<file path="config.mk">
export PLATFORM = asap7
export DESIGN_NAME = tank_move_scheduler_flat
export DESIGN_NICKNAME = d
export VERILOG_FILES = /design/src/rtl/tank_pkg.sv /design/src/rtl/tank_move_scheduler_if.sv /design/src/rtl/tank_step_calc.sv /design/src/rtl/tank_move_scheduler.sv /design/src/flat_wrapper.sv
export SDC_FILE = /design/constraint.sdc
export NUM_CORES = 1
export LEC_CHECK = 0
export ABC_AREA = 1
export BUFFER_PORTS_ARGS = -buffer_cell BUFx2_ASAP7_75t_R
export CORE_UTILIZATION = 53
export CORNER = BC
export CTS_CLUSTER_DIAMETER = 50
export CTS_CLUSTER_SIZE = 28
export DETAILED_ROUTE_END_ITERATION = 8
export PLACE_DENSITY = 0.84
export SLEW_MARGIN = 15
export SYNTH_ARGS = -nofsm -noshare
export SYNTH_HDL_FRONTEND = slang
export SYNTH_HIERARCHICAL = 1
export SYNTH_MINIMUM_KEEP_SIZE = 0
export SYNTH_SLANG_ARGS = --single-unit
</file>
<file path="constraint.sdc">
# times in ps, capacitances in fF
create_clock -name clk_25m -period 440 [get_ports clk_25m]
set_input_delay 88 -clock clk_25m [delete_from_list [all_inputs] [get_ports clk_25m]]
set_output_delay 88 -clock clk_25m [all_outputs]
set_load 5 [all_outputs]
</file>
<file path="src/rtl/tank_pkg.sv">
// Shared constants for the tank movement scheduler: direction/command encodings,
// playfield limits, the sweep FSM state type and the slot home-position helper.
package tank_pkg;

    localparam logic [1:0] DIR_UP    = 2'd0;
    localparam logic [1:0] DIR_DOWN  = 2'd1;
    localparam logic [1:0] DIR_LEFT  = 2'd2;
    localparam logic [1:0] DIR_RIGHT = 2'd3;

    localparam logic [3:0] CMD_UP    = 4'b1000;
    localparam logic [3:0] CMD_DOWN  = 4'b0100;
    localparam logic [3:0] CMD_LEFT  = 4'b0010;
    localparam logic [3:0] CMD_RIGHT = 4'b0001;

    localparam logic [9:0] X_MIN      = 10'd2;
    localparam logic [9:0] X_MAX      = 10'd609;
    localparam logic [9:0] Y_MIN      = 10'd1;
    localparam logic [9:0] Y_MAX      = 10'd449;
    localparam logic [9:0] STEP       = 10'd1;
    localparam logic [9:0] TANK_SIZE  = 10'd30;
    localparam logic [9:0] HOME_PITCH = 10'd96;

    typedef enum logic [2:0] {
        ST_IDLE,
        ST_SNAP,
        ST_CALC,
        ST_CHECK,
        ST_COMMIT,
        ST_FIN
    } sched_state_t;

    // Slots start spread along the top wall, one pitch apart.
    function automatic logic [9:0] tank_home_x(input int unsigned slot);
        return X_MIN + 10'(HOME_PITCH * slot);
    endfunction

endpackage

</file>
<file path="src/rtl/tank_move_scheduler_if.sv">
// Command/status bundle between the game logic (master) and the move scheduler (slave).
interface tank_move_scheduler_if #(
    parameter int NUM_TANKS = 5
);
    logic                      frame_tick;
    logic [4*NUM_TANKS-1:0]    cmd_dir;
    logic [NUM_TANKS-1:0]      tank_alive;
    logic [10*NUM_TANKS-1:0]   tank_x;
    logic [10*NUM_TANKS-1:0]   tank_y;
    logic [2*NUM_TANKS-1:0]    tank_dir;
    logic                      busy;
    logic                      done;
    logic                      overrun;

    modport master (
        output frame_tick, cmd_dir, tank_alive,
        input  tank_x, tank_y, tank_dir, busy, done, overrun
    );

    modport slave (
        input  frame_tick, cmd_dir, tank_alive,
        output tank_x, tank_y, tank_dir, busy, done, overrun
    );
endinterface

</file>
<file path="src/rtl/tank_step_calc.sv">
// Combinational step for one slot: one-hot command decode, +/-STEP on one axis,
// and wall clamp evaluated in 11 bits so a step below zero cannot wrap.
module tank_step_calc
    import tank_pkg::*;
(
    input  logic       alive,
    input  logic [3:0] cmd,
    input  logic [9:0] cur_x,
    input  logic [9:0] cur_y,
    input  logic [1:0] cur_dir,
    output logic [9:0] nxt_x,
    output logic [9:0] nxt_y,
    output logic [1:0] nxt_dir
);
    logic [10:0] cand_x;
    logic [10:0] cand_y;
    logic        in_bounds;

    always_comb begin
        cand_x  = {1'b0, cur_x};
        cand_y  = {1'b0, cur_y};
        nxt_dir = cur_dir;
        if (alive) begin
            case (cmd)
                CMD_UP: begin
                    cand_y  = {1'b0, cur_y} - {1'b0, STEP};
                    nxt_dir = DIR_UP;
                end
                CMD_DOWN: begin
                    cand_y  = {1'b0, cur_y} + {1'b0, STEP};
                    nxt_dir = DIR_DOWN;
                end
                CMD_LEFT: begin
                    cand_x  = {1'b0, cur_x} - {1'b0, STEP};
                    nxt_dir = DIR_LEFT;
                end
                CMD_RIGHT: begin
                    cand_x  = {1'b0, cur_x} + {1'b0, STEP};
                    nxt_dir = DIR_RIGHT;
                end
                default: ;
            endcase
        end
        // A blocked move still turns the tank; only the position is held.
        in_bounds = (cand_x >= {1'b0, X_MIN}) && (cand_x <= {1'b0, X_MAX}) &&
                    (cand_y >= {1'b0, Y_MIN}) && (cand_y <= {1'b0, Y_MAX});
        nxt_x = in_bounds ? cand_x[9:0] : cur_x;
        nxt_y = in_bounds ? cand_y[9:0] : cur_y;
    end
endmodule

</file>
<file path="src/rtl/tank_move_scheduler.sv">
// Per-frame tank movement sweep owning the position register file.
// Optional tank-to-tank collision check is enabled by defining TANK_COLLIDE_EN.
module tank_move_scheduler
    import tank_pkg::*;
#(
    parameter int NUM_TANKS = 5
)
(
    input  logic                  clk_25m,
    input  logic                  rst,
    tank_move_scheduler_if.slave  bus
);
    localparam int              IDX_W    = (NUM_TANKS > 1) ? $clog2(NUM_TANKS) : 1;
    localparam logic [IDX_W-1:0] LAST_IDX = IDX_W'(NUM_TANKS - 1);

    sched_state_t           state_reg, state_next;
    logic [IDX_W-1:0]       idx_reg;
    logic [4*NUM_TANKS-1:0] cmd_shadow_reg;
    logic [NUM_TANKS-1:0]   alive_shadow_reg;
    logic [9:0]             tank_x_reg   [NUM_TANKS];
    logic [9:0]             tank_y_reg   [NUM_TANKS];
    logic [1:0]             tank_dir_reg [NUM_TANKS];
    logic [9:0]             cand_x_reg, cand_y_reg;
    logic [1:0]             cand_dir_reg;
    logic [9:0]             step_x, step_y;
    logic [1:0]             step_dir;
    logic [9:0]             commit_x, commit_y;
    logic                   busy_reg, done_reg, overrun_reg;

    tank_step_calc u_step (
        .alive   (alive_shadow_reg[idx_reg]),
        .cmd     (cmd_shadow_reg[4*idx_reg +: 4]),
        .cur_x   (tank_x_reg[idx_reg]),
        .cur_y   (tank_y_reg[idx_reg]),
        .cur_dir (tank_dir_reg[idx_reg]),
        .nxt_x   (step_x),
        .nxt_y   (step_y),
        .nxt_dir (step_dir)
    );

`ifdef TANK_COLLIDE_EN
    logic [IDX_W-1:0]   chk_idx_reg;
    logic               hit_reg;
    logic               hit_now;
    logic signed [10:0] dx, dy;
    logic [10:0]        abs_dx, abs_dy;

    // Candidate box against slot chk_idx's committed box; self and dead slots never hit.
    always_comb begin
        dx      = $signed({1'b0, cand_x_reg}) - $signed({1'b0, tank_x_reg[chk_idx_reg]});
        dy      = $signed({1'b0, cand_y_reg}) - $signed({1'b0, tank_y_reg[chk_idx_reg]});
        abs_dx  = (dx < 0) ? $unsigned(-dx) : $unsigned(dx);
        abs_dy  = (dy < 0) ? $unsigned(-dy) : $unsigned(dy);
        hit_now = alive_shadow_reg[chk_idx_reg] && (chk_idx_reg != idx_reg) &&
                  (abs_dx < {1'b0, TANK_SIZE}) && (abs_dy < {1'b0, TANK_SIZE});
    end

    always_ff @(posedge clk_25m) begin
        if (rst) begin
            chk_idx_reg <= '0;
            hit_reg     <= 1'b0;
        end else if (state_reg == ST_CALC) begin
            chk_idx_reg <= '0;
            hit_reg     <= 1'b0;
        end else if (state_reg == ST_CHECK) begin
            chk_idx_reg <= chk_idx_reg + 1'b1;
            hit_reg     <= hit_reg | hit_now;
        end
    end

    assign commit_x = hit_reg ? tank_x_reg[idx_reg] : cand_x_reg;
    assign commit_y = hit_reg ? tank_y_reg[idx_reg] : cand_y_reg;
`else
    assign commit_x = cand_x_reg;
    assign commit_y = cand_y_reg;
`endif

    always_comb begin
        state_next = state_reg;
        case (state_reg)
            ST_IDLE:   if (bus.frame_tick) state_next = ST_SNAP;
            ST_SNAP:   state_next = ST_CALC;
`ifdef TANK_COLLIDE_EN
            ST_CALC:   state_next = ST_CHECK;
            ST_CHECK:  if (chk_idx_reg == LAST_IDX) state_next = ST_COMMIT;
`else
            ST_CALC:   state_next = ST_COMMIT;
`endif
            ST_COMMIT: state_next = (idx_reg == LAST_IDX) ? ST_FIN : ST_CALC;
            ST_FIN:    state_next = ST_IDLE;
            default:   state_next = ST_IDLE;
        endcase
    end

    always_ff @(posedge clk_25m) begin
        if (rst) begin
            state_reg        <= ST_IDLE;
            idx_reg          <= '0;
            cmd_shadow_reg   <= '0;
            alive_shadow_reg <= '0;
            cand_x_reg       <= '0;
            cand_y_reg       <= '0;
            cand_dir_reg     <= '0;
            busy_reg         <= 1'b0;
            done_reg         <= 1'b0;
            overrun_reg      <= 1'b0;
        end else begin
            state_reg   <= state_next;
            busy_reg    <= (state_next != ST_IDLE) && (state_next != ST_FIN);
            done_reg    <= (state_next == ST_FIN);
            // A tick is only accepted in IDLE; any other state drops it and flags it.
            overrun_reg <= bus.frame_tick && (state_reg != ST_IDLE);
            case (state_reg)
                ST_SNAP: begin
                    cmd_shadow_reg   <= bus.cmd_dir;
                    alive_shadow_reg <= bus.tank_alive;
                    idx_reg          <= '0;
                end
                ST_CALC: begin
                    cand_x_reg   <= step_x;
                    cand_y_reg   <= step_y;
                    cand_dir_reg <= step_dir;
                end
                ST_COMMIT: if (idx_reg != LAST_IDX) idx_reg <= idx_reg + 1'b1;
                default: ;
            endcase
        end
    end

    always_ff @(posedge clk_25m) begin
        for (int i = 0; i < NUM_TANKS; i++) begin
            if (rst) begin
                tank_x_reg[i]   <= tank_home_x($unsigned(i));
                tank_y_reg[i]   <= Y_MIN;
                tank_dir_reg[i] <= DIR_UP;
            end else if ((state_reg == ST_COMMIT) && (idx_reg == IDX_W'(i))) begin
                tank_x_reg[i]   <= commit_x;
                tank_y_reg[i]   <= commit_y;
                tank_dir_reg[i] <= cand_dir_reg;
            end
        end
    end

    for (genvar gi = 0; gi < NUM_TANKS; gi++) begin : g_flat
        assign bus.tank_x[10*gi +: 10]  = tank_x_reg[gi];
        assign bus.tank_y[10*gi +: 10]  = tank_y_reg[gi];
        assign bus.tank_dir[2*gi +: 2]  = tank_dir_reg[gi];
    end

    assign bus.busy    = busy_reg;
    assign bus.done    = done_reg;
    assign bus.overrun = overrun_reg;
endmodule
</file>
<file path="src/flat_wrapper.sv">
// flat-port wrapper written by rule: the top's interface ports become plain ports
module tank_move_scheduler_flat import tank_pkg::*;
#(
    parameter int NUM_TANKS = 5
)
  (clk_25m, rst, bus_frame_tick, bus_cmd_dir, bus_tank_alive, bus_tank_x, bus_tank_y, bus_tank_dir, bus_busy, bus_done, bus_overrun);
  tank_move_scheduler_if #(.NUM_TANKS(NUM_TANKS)) bus_i ();
  input  logic clk_25m;
  input  logic rst;
  input wire logic [$bits(bus_i.frame_tick)-1:0] bus_frame_tick;
  input wire logic [$bits(bus_i.cmd_dir)-1:0] bus_cmd_dir;
  input wire logic [$bits(bus_i.tank_alive)-1:0] bus_tank_alive;
  output wire logic [$bits(bus_i.tank_x)-1:0] bus_tank_x;
  output wire logic [$bits(bus_i.tank_y)-1:0] bus_tank_y;
  output wire logic [$bits(bus_i.tank_dir)-1:0] bus_tank_dir;
  output wire logic [$bits(bus_i.busy)-1:0] bus_busy;
  output wire logic [$bits(bus_i.done)-1:0] bus_done;
  output wire logic [$bits(bus_i.overrun)-1:0] bus_overrun;
  assign bus_i.frame_tick = bus_frame_tick;
  assign bus_i.cmd_dir = bus_cmd_dir;
  assign bus_i.tank_alive = bus_tank_alive;
  assign bus_tank_x = bus_i.tank_x;
  assign bus_tank_y = bus_i.tank_y;
  assign bus_tank_dir = bus_i.tank_dir;
  assign bus_busy = bus_i.busy;
  assign bus_done = bus_i.done;
  assign bus_overrun = bus_i.overrun;
  tank_move_scheduler #(.NUM_TANKS(NUM_TANKS)) u_core (.clk_25m(clk_25m), .rst(rst), .bus(bus_i));
endmodule
</file>
==> results_dict.tcl, run 1 <==
set metrics [dict create \
    synthCells 1363 \
    synth_seq_cells 169 \
    slew_violations 0 \
    skew_ps 9.437 \
    yosysUniqueCellTypes 37 \
    io_pins 141 \
    tightest_slew_ps 184.9 \
    root_buffer "BUFx4" \
    clk_pin_slew_ps 17 \
    dieArea_um2 398.4 \
    holdPathEnd "u_core/cmd_shadow_reg[13]" \
    min_period_over_period_pct 101.4 \
    max_stage_delay_ps 40 \
    drt_iter0_markers 187 \
    synthMostInstantiatedCell "INVx1" \
    crit_buf_inv 8 \
    setup_violations 18 \
    cpMostUsedCell "OAI21x1" \
    worstRegToRegCells 25 \
    async_reset_ff_share_pct 0 \
    cts-buffers-inserted 17 \
    core_region_area_um2 319.5 \
    grt_max_degree 52 \
    drive_gt1_share_pct 26.47 \
    grt_first_pass_wirelength_um 5952 \
    yosysWarnings 43 \
    layout_setup_ws_ps -6.114 \
    netlist.area_leader.share_pct 28.82 \
    grt_pass1_vias 11680 \
    synth_area_um2 171.0 \
    fmax_mhz 2242 \
    synth.area.top_cells "DFFHQNx1 29%, OAI21x1 14%, AOI21x1 11%, NAND3x1 9.4%, INVx1 5.7%" \
    diodes 0 \
    dieWidth_um 19.96 \
    drt_wl_total_um 3848 \
    p_per_area_nw_per_um2 7915 \
    critical_path_required_ps 489 \
    worst_hold_slack_ps 33.26 \
    clk_latency_ps 68 \
    setup.worst_path.class "register to register" \
    hold_violations 0 \
    slowest_stage "DFFHQNx1" \
    synth_commonest_cells "223 x INVx1, 200 x OAI21x1, 169 x DFFHQNx1, 154 x AOI21x1, 103 x NOR2x1" \
    place_congestion 0.6090 \
    fin_nets 1566 \
    violations "setup timing" \
    clockBufferDepth 2 \
    fin_crit_ps 446.1 \
    vdd_drop_max_mv 4.202 \
    finish.utilization_pct 61.03 \
    firstDrtPassIters 6 \
    avgSynthCellArea_um2 0.1255 \
    initial_core_util_pct 53.52 \
    cts_sinks 169 \
    placementRows 66 \
    worstPathArrival_ps 495 \
    vias 12590 \
    critPathLaunchType "register" \
    io_buffers 140 \
    vias_per_cell 7.487 \
    wl_per_cell_um 2.289 \
    rrSetupSlack_ps -6 \
    final_cell_area_um2 195.0 \
    whs_path_depth 2 \
    die_h_um 19.96 \
    critPathMaxFanout 44 \
    synth_flop_cell "DFFHQNx1" \
    r2r-end "u_core/cand_y_reg[5]" \
    crit_family "buffers and inverters" \
    area_growth_pct 14.02 \
    dp_hpwl_um 2878 \
    relSlewSlack_pct 42.22 \
    synth_fp_nets 1393 \
    cts_tree "built" \
    yosysSeqAreaShare_pct 28.82 \
    worst_setup_path_end_kind "register" \
    gr-total-overflow 0 \
    status "complete, but fails checks" \
    track_usage_pct 11.37 \
    grt_setup_unrepaired "yes" \
    maxCapViolations 0 \
    placed_area_um2 183.3 \
    cellLeakagePower_uw 0.1320 \
    antenna_left 0 \
    post-route-drc-count 0 \
    synth_top_area_cell "DFFHQNx1" \
    hp-start "bus_cmd_dir[13]" \
    htreeDepth 4 \
    hp-class "input pin to register" \
]
through the flow:
step / setup slack (ps) / total power [uW] / cells / TNS, ps
2_1_floorplan: -25.23 / 955.4 / 1363 / -381.0
3_3_place_gp: 9.401 / 989.3 / 1610 / 0
3_5_place_dp: 2.034 / 993.6 / 1610 / 0
4_1_cts: 0.07022 / 1521 / 1658 / 0
5_1_grt: -19.21 / 1574 / 1681 / -332.6
6_report: -6.114 / 1543 / 1681 / -59.16
area by class of cell:
class | count | area [um^2]
Inverter | 237 | 10.88
Multi-Input combinational cell | 871 | 103.9
Timing Repair inverter | 3 | 0.2479
Fill cell | 1440 | 124.5
Tap cell | 132 | 3.849
Timing Repair Buffer | 237 | 20.09
Clock buffer | 18 | 3.441
Clock inverter | 14 | 3.310
Sequential cell | 169 | 49.28
power by group:
part	total (uW)	switching, uW	internal (uW)	leakage (uW)
Sequential	614	15.7	598	0.0271
Clock	533	282	251	0.00476
Combinational	396	239	157	0.100
Total	1540	537	1010	0.132
per-layer routing:
metal / up-vias / GRT usage [%] / wire length, um
M2: 6793 / 25.88 / 1359
M5: 0 / 2.296 / 95
M7: - / 0 / 0
M1: 4808 / - / -
M6: 0 / 0 / 0
M3: 868 / 23.91 / 1969
M4: 116 / 2.934 / 423
worst max-delay path by stage:
stage | endpoint | slack (ps) | cells past startpoint
after floorplan | u_core/cand_y_reg[3] | -25 | 27
after global placement | u_core/cand_x_reg[3] | 9 | 25
after detailed placement | u_core/cand_x_reg[1] | 2 | 25
after CTS | u_core/cand_y_reg[0] | 0.07 | 24
after global routing | u_core/cand_y_reg[5] | -19 | 28
final | u_core/cand_y_reg[5] | -6 | 25
kinds of logic after synthesis:
family                     Yosys count  share of synthesized area (%)
AOI/OAI and AO/OA                  474                          31.59
and+or+nand+nor                    376                          26.35
buffers and inverters              323                          11.22
DFF                                169                          28.82
xor gates and xnor gates            19                          1.782
adders and majority gates            2                         0.2387
cell usage in the layout, fill, tap and decap left out, drive strengths merged, types with 2 or more instances in the layout:
cell type,Yosys,layout
NAND2,72,72
AO21,58,58
OA21,31,31
OR4,27,27
INV,237,246
NAND3,105,105
XOR2,18,18
OAI22,28,28
NOR2,112,112
OAI21,200,200
BUF,86,255
FA,2,2
AOI21,154,154
NOR3,27,27
CKINVDC,0,8
DFFHQN,169,169
AND3,6,6
AND2,25,25
what timing repair did:
item | in CTS | in global routing
setup buffers | 13 | 20
cloned | 4 | 3
hold buffers | 0 | 0
pin swaps | 24 | 28
resized for setup | 19 | 8
setup endpoints to repair | 19 | 19
Power figures use the tool's default switching activity.
==> inputs of run 2 (changes only) <==
CORE_MARGIN = 2   (was not set)
SYNTH_HIERARCHICAL = not set   (was 1)
SYNTH_MINIMUM_KEEP_SIZE = not set   (was 0)
==> run 2 against run 1 <==
The run now ends clean. Setup slack improved by 16 ps. First-iteration DRC count increased by 57%. Total power decreased by 1.6%. Count of clock-buffer cells in the layout increased by 6. Synthesized cell count decreased by 5.9%. Final area decreased by 11%. Routed wire length increased by 0.55%. Area after synthesis decreased by 9.3%. Global-route usage decreased by 1.3 points. Clock skew decreased by 3.8 ps. Critical path type unchanged. Largest power group is now clock.
==> results_dict.tcl, run 2 <==
set metrics [dict create \
    critical_path_required_ps 489 \
    clk_pin_slew_ps 13 \
    io_buffers 140 \
    layout.cells.most_common "INVx1" \
    grt_pass1_vias 10790 \
    hold_violations 0 \
    grt_max_degree 79 \
    cts_tree "built" \
    diodes 0 \
    synth.area.top_cells "DFFHQNx1 32%, AOI21x1 8.0%, INVx1 6.7%, OAI21x1 6.4%, AO32x1 5.9%" \
    avgSynthCellArea_um2 0.1209 \
    synthMostInstantiatedCell "INVx1" \
    wl_per_cell_um 2.490 \
    total_power_uw 1519 \
    grt_first_pass_wirelength_um 5881 \
    fin_nets 1447 \
    yosysUniqueCellTypes 39 \
    grt_setup_unrepaired "yes" \
    drt_wl_total_um 3869 \
    synth_top_area_cell "DFFHQNx1" \
    maxCapViolations 0 \
    core_region_area_um2 284.7 \
    antenna_left 0 \
    status "completed" \
    cts_sinks 169 \
    synth_area_um2 155.1 \
    yosysWarnings 10 \
    synth_flop_cell "DFFHQNx1" \
    slew_violations 0 \
    clockBufferDepth 2 \
    worstPathArrival_ps 479 \
    initial_core_util_pct 54.48 \
    place_congestion 0.6190 \
    synth_fp_nets 1313 \
    most-common-layout-cells "236 x INVx1, 169 x DFFHQNx1, 140 x BUFx2" \
    cellLeakagePower_uw 0.1229 \
    vias_per_cell 7.903 \
    setup_violations 0 \
    synth_commonest_cells "236 x INVx1, 169 x DFFHQNx1, 106 x AOI21x1, 98 x NAND2x1, 85 x OAI21x1" \
    fin_crit_ps 430.0 \
    vias 12280 \
    area_growth_pct 12.08 \
    htreeDepth 4 \
    clk_latency_ps 65 \
    critPathLaunchType "register" \
    skew_ps 5.663 \
    yosysSeqAreaShare_pct 31.77 \
    track_usage_pct 10.11 \
    drt_iter0_markers 293 \
    p_per_area_nw_per_um2 8737 \
    cts-buffers-inserted 17 \
    wl_m4_um 592 \
    dp.cells 1498 \
    dieWidth_um 21.11 \
    die_h_um 21.11 \
    nFillCells 1319 \
    relSlewSlack_pct 37.10 \
    critPathMaxFanout 19 \
    wl_m2_um 1289 \
    post-route-drc-count 0 \
    routed-wl-m3_um 1860 \
    fmax_mhz 2326 \
    hp-class "register to register" \
    vdd_drop_max_mv 4.144 \
    setup.worst_path.class "register to register" \
    async_reset_ff_share_pct 0 \
    root_buffer "BUFx4" \
    drive_gt1_share_pct 28.88 \
    firstDrtPassIters 6 \
    io_pins 141 \
    netlist.area_leader.share_pct 31.77 \
    hold_buffers 0 \
    dieArea_um2 445.5 \
    dp_hpwl_um 2826 \
    tightest_slew_ps 201.3 \
    final_cells 1554 \
    synth_seq_cells 169 \
    min_period_over_period_pct 97.72 \
    worst_setup_path_end_kind "register" \
    placementRows 62 \
    gr-total-overflow 0 \
    synthCells 1283 \
]
[run 2: changes by cell type in the layout (fill, tap and decap cells not counted), moves of 19 or more]
cell	change
NAND3x1	-83
OA21x2	+46
BUFx3	-22
OAI22x1	-28
AOI21x1	-48
OAI21x1	-115
AO32x1	+78
OR4x1	-19
NOR2x1	-39
AO22x1	+20
AND3x1	+20
NAND2x1	+44
[run 2: logic make-up after synthesis]
family                   count (synthesis)  synth area share (%)
AO/OA/AOI/OAI                          455                 33.11
XOR/XNOR                                27                 2.820
buffers and inverters                  332                 12.16
adder cells (fa/ha/maj)                  2                0.2632
flip-flops                             169                 31.77
AND/OR/NAND/NOR                        298                 19.88
[run 2: cell type report]
class                      instances  area (um^2)  share of cell area, %
clock buffer                      24        5.380                  3.094
clock inverter                     8        1.400                 0.8050
inverter                         247        11.04                  6.348
multi-input combinational        782        87.06                  50.07
sequential                       169        49.28                  28.34
tap                              124        3.616                  2.080
timing repair buffer             200        16.10                  9.258
[run 2: layer usage]
layer | up-vias | track usage (%)
M1 | 4541 | -
M2 | 6555 | 22.71
M6 | 0 | 0
M4 | 137 | 4.283
M3 | 1046 | 19.81
M7 | - | 0
M5 | 2 | 2.390
[run 2: metrics by stage]
step	TNS [ps]	util (%)	instance area [um^2]	hold WS, ps	worst slack, ps
2_1_floorplan	0	-	155.1	34.36	19.02
3_3_place_gp	0	57.83	164.7	35.22	11.24
3_5_place_dp	0	57.83	164.7	35.60	4.116
4_1_cts	0	60.25	171.5	36.05	5.652
5_1_grt	-3.272	61.06	173.9	33.81	-0.8882
6_report	0	61.06	173.9	35.75	10.03
[run 2: worst paths after layout]
check	start	cells after the start	to	slack (ps)
worst max register to register	u_core.idx_reg[0]	21	u_core.cand_x_reg[6]	10
worst max-delay path	u_core.idx_reg[0]	21	u_core.cand_x_reg[6]	10
worst min-delay path	u_core.tank_x_reg[2][1]	1	u_core.tank_x_reg[2][1]	36
worst min register to register	u_core.tank_x_reg[2][1]	1	u_core.tank_x_reg[2][1]	36
[run 2: what timing repair did]
action	4_1_cts	5_1_grt
resized for setup	0	3
pin swaps	1	8
setup buffers	1	23
endpoints found under the setup margin	4	19
hold endpoints to repair	0	0
[run 2: power breakdown]
| part | switching (uW) | internal (uW) | leakage [uW] |
|---|---|---|---|
| sequential | 8.42 | 593 | 0.0271 |
| combinational | 183 | 116 | 0.0898 |
| clock | 254 | 364 | 0.00604 |
[run 2: worst max-delay path, cell delays in order (launching register included)]
cell and delay [ps]:
DFFHQNx1 43, BUFx10 26, INVx5 16, NOR2x1 12, OAI21x1 9, NAND2x1 14
AOI21x1 18, NAND2x2 26, NOR2x2 17, BUFx3 23, AO21x1 23, OAI21x1 10
XOR2x2 27, AOI21x1 14, NAND3x1 23, NOR2x1 11, OAI21x1 14, NOR2x2 9
BUFx6f 21, NOR3x1 15, OAI21x1 10, AOI21x1 11
==> inputs of run 3 (changes only) <==
ABC_AREA = not set   (was 1)
CORE_UTILIZATION = 31   (was 53)
PLACE_DENSITY = 0.58   (was 0.84)
==> run 3 against run 2 <==
Setup slack worse by 8.1 ps. Synthesized cell count down 6.6%. Count of clock-buffer cells in the layout up 5. Via count down 5.4%. Combinational power down 39%. Critical endpoint is now u_core.cand_y_reg[2].
==> results_dict.tcl, run 3 <==
set metrics [dict create \
    yosysWarnings 10 \
    hold_violations 0 \
    endpoint "u_core.cand_y_reg[2]" \
    synthCells 1198 \
    drt_wl_total_um 4094 \
    synth_compound_area_share_pct 29.50 \
    initial_core_util_pct 31.51 \
    vdd_drop_max_mv 5.466 \
    clockBufferDepth 2 \
    hp-start "bus_cmd_dir[9]" \
    cts_sinks 169 \
    diodes 0 \
    worstPathArrival_ps 487 \
    path_cells "BUFx6f > NAND2x2 > OA211x2 > OR4x1 > AOI21x1 > AND2x4 > INVx4 > FAx1 > BUFx3 > XNOR2x2 > AO21x1 > AO22x1 > OR3x1 > OAI21x1 > AND4x2 > BUFx6f > AO21x1 > OA211x2" \
    vias_per_cell 7.799 \
    cts_tree "built" \
    synth_comb_area_leader "compound AO/OA/AOI/OAI gates" \
    drt_iter0_markers 308 \
    p_per_area_nw_per_um2 9574 \
    post-route-drc-count 0 \
    worstRegToRegCells 18 \
    track_usage_pct 7.197 \
    layout.cells.most_common "DFFHQNx1" \
    max_stage_delay_ps 46 \
    critical_path_required_ps 489 \
    skew_ps 15.42 \
    slew_violations 0 \
    avgSynthCellArea_um2 0.1239 \
    gr-total-overflow 0 \
    worst_setup_path_end_kind "register" \
    total_power_uw 1629 \
    synth_top_area_cell "DFFHQNx1" \
    vias 11620 \
    wl_per_cell_um 2.748 \
    synth_seq_cells 169 \
    critPathMaxFanout 10 \
    synthAdderAreaFrac_pct 0.2749 \
    area_growth_pct 14.59 \
    root_buffer "BUFx8" \
    setup_violations 0 \
    setup.worst_path.class "register to register" \
    synth_commonest_cells "169 x DFFHQNx1, 142 x INVx1, 113 x NAND2x1, 111 x OR3x1, 88 x OA211x2" \
    worst_hold_slack_ps 38.18 \
    grt_pass1_vias 10420 \
    finish.utilization_pct 36.11 \
    critPathLaunchType "register" \
    maxCapViolations 0 \
    yosysUniqueCellTypes 47 \
    cts-buffers-inserted 17 \
    synth-xor-area-share_pct 1.866 \
    grt_max_degree 100 \
    clk_pin_slew_ps 11 \
    tightest_slew_ps 191.6 \
    synth_fp_nets 1228 \
    die_h_um 25.89 \
    slowest_stage "DFFHQNx1" \
    antenna_left 0 \
    core_region_area_um2 471.2 \
    placementRows 80 \
    io_buffers 140 \
    async_reset_ff_share_pct 0 \
    r2r-end "u_core.cand_y_reg[2]" \
    place_congestion 0.5590 \
    most-common-layout-cells "167 x DFFHQNx1, 144 x BUFx2, 141 x INVx1" \
    fin_nets 1347 \
    synth_area_um2 148.5 \
    status "completed" \
    firstDrtPassIters 4 \
    netlist.area_leader.share_pct 33.19 \
    fmax_mhz 2283 \
    clk_latency_ps 70 \
    io_pins 141 \
    dieArea_um2 670.0 \
    cellLeakagePower_uw 0.1210 \
    dp_hpwl_um 3018 \
    fin_crit_ps 438.0 \
    synth-simple-area-share_pct 24.71 \
    hp-class "input pin to register" \
    synth_flop_cell "DFFHQNx1" \
    relSlewSlack_pct 40.11 \
    drive_gt1_share_pct 35.41 \
    htreeDepth 4 \
    reg2reg_from "u_core.idx_reg[1]" \
    yosysSeqAreaShare_pct 33.19 \
    hold_buffers 0 \
    synthMostInstantiatedCell "DFFHQNx1" \
    grt_first_pass_wirelength_um 6084 \
    synth.area.top_cells "DFFHQNx1 33%, OA211x2 6.9%, NAND2x1 6.7%, OR3x1 6.5%, OAI21x1 6.4%" \
    setup.worst_path.start "u_core.idx_reg[1]" \
    rrSetupSlack_ps 2 \
    dieWidth_um 25.89 \
    grt_setup_unrepaired "yes" \
    min_period_over_period_pct 99.55 \
]
==> run 3: cell count changes in the layout (fill, tap and decap cells not counted), sizes merged, moves of 18 or more <==
| cell | delta |
|---|---|
| AOI22 | -18 |
| NOR3 | -21 |
| AND4 | +20 |
| NOR2 | -56 |
| INV | -104 |
| OA21 | -45 |
| OA211 | +79 |
| OR3 | +110 |
| AO32 | -75 |
| XOR2 | -22 |
| AOI21 | -76 |
==> run 3: layout make-up <==
type,count,area [um^2]
fill,2211,301.1
multi-input combinational,775,83.91
sequential,169,49.31
timing repair buffer,208,16.94
clock buffer,29,8.486
inverter,146,6.561
tap,160,4.666
clock inverter,3,0.2770
==> run 3: worst max-delay path: cells and delay by family, from the launching register on <==
family          cells  cell delay [ps]
compound gates      7              124
simple gates        5              122
buf+inv             4               68
flops               1               46
xor+xnor            1               27
fa+ha+maj           1               25
==> run 3: cell families after synthesis <==
family / count (synthesis)
buffers and inverters: 254
and+or+nand+nor: 394
AOI/OAI and AO/OA: 362
adders and majority gates: 2
xor gates and xnor gates: 17
DFF: 169
==> run 3: repair_timing <==
action | CTS | global route
endpoints found under the hold margin | 0 | 0
setup buffers | 0 | 3
setup endpoints to repair | 0 | 15
resized for setup | 0 | 6
==> run 3: layer usage <==
metal	wire length, um	global-route usage, %
M7	0	0
M6	0	0
M5	114	1.767
M4	387	2.290
M3	1953	14.05
M2	1639	16.94
==> run 3: power breakdown <==
part | switching, uW | total (uW) | internal (uW)
clock | 261 | 824 | 563
sequential | 22.5 | 622 | 600
combinational | 95.2 | 182 | 87.3
==> run 3: through the flow <==
stage | setup TNS (ps) | cell area [um^2] | cells | setup slack, ps
3_5_place_dp | 0 | 160.4 | 1452 | 4.317
5_1_grt | -107.8 | 170.1 | 1490 | -9.677
3_3_place_gp | 0 | 160.4 | 1452 | 8.723
2_1_floorplan | -9.922 | 148.8 | 1198 | -4.816
6_report | 0 | 170.1 | 1490 | 1.960
4_1_cts | 0 | 169.2 | 1484 | 6.002
==> run 3: worst min path at each step <==
stage / to / slack, ps / depth (start not counted)
after global routing: u_core.cmd_shadow_reg[2] / 35 / 2
final: u_core.cmd_shadow_reg[9] / 38 / 2
after global placement: u_core.tank_y_reg[1][3] / 43 / 2
after floorplan: u_core.tank_x_reg[1][0] / 42 / 2
after CTS: u_core.tank_y_reg[1][9] / 40 / 1
after detailed placement: u_core.tank_x_reg[2][0] / 43 / 2
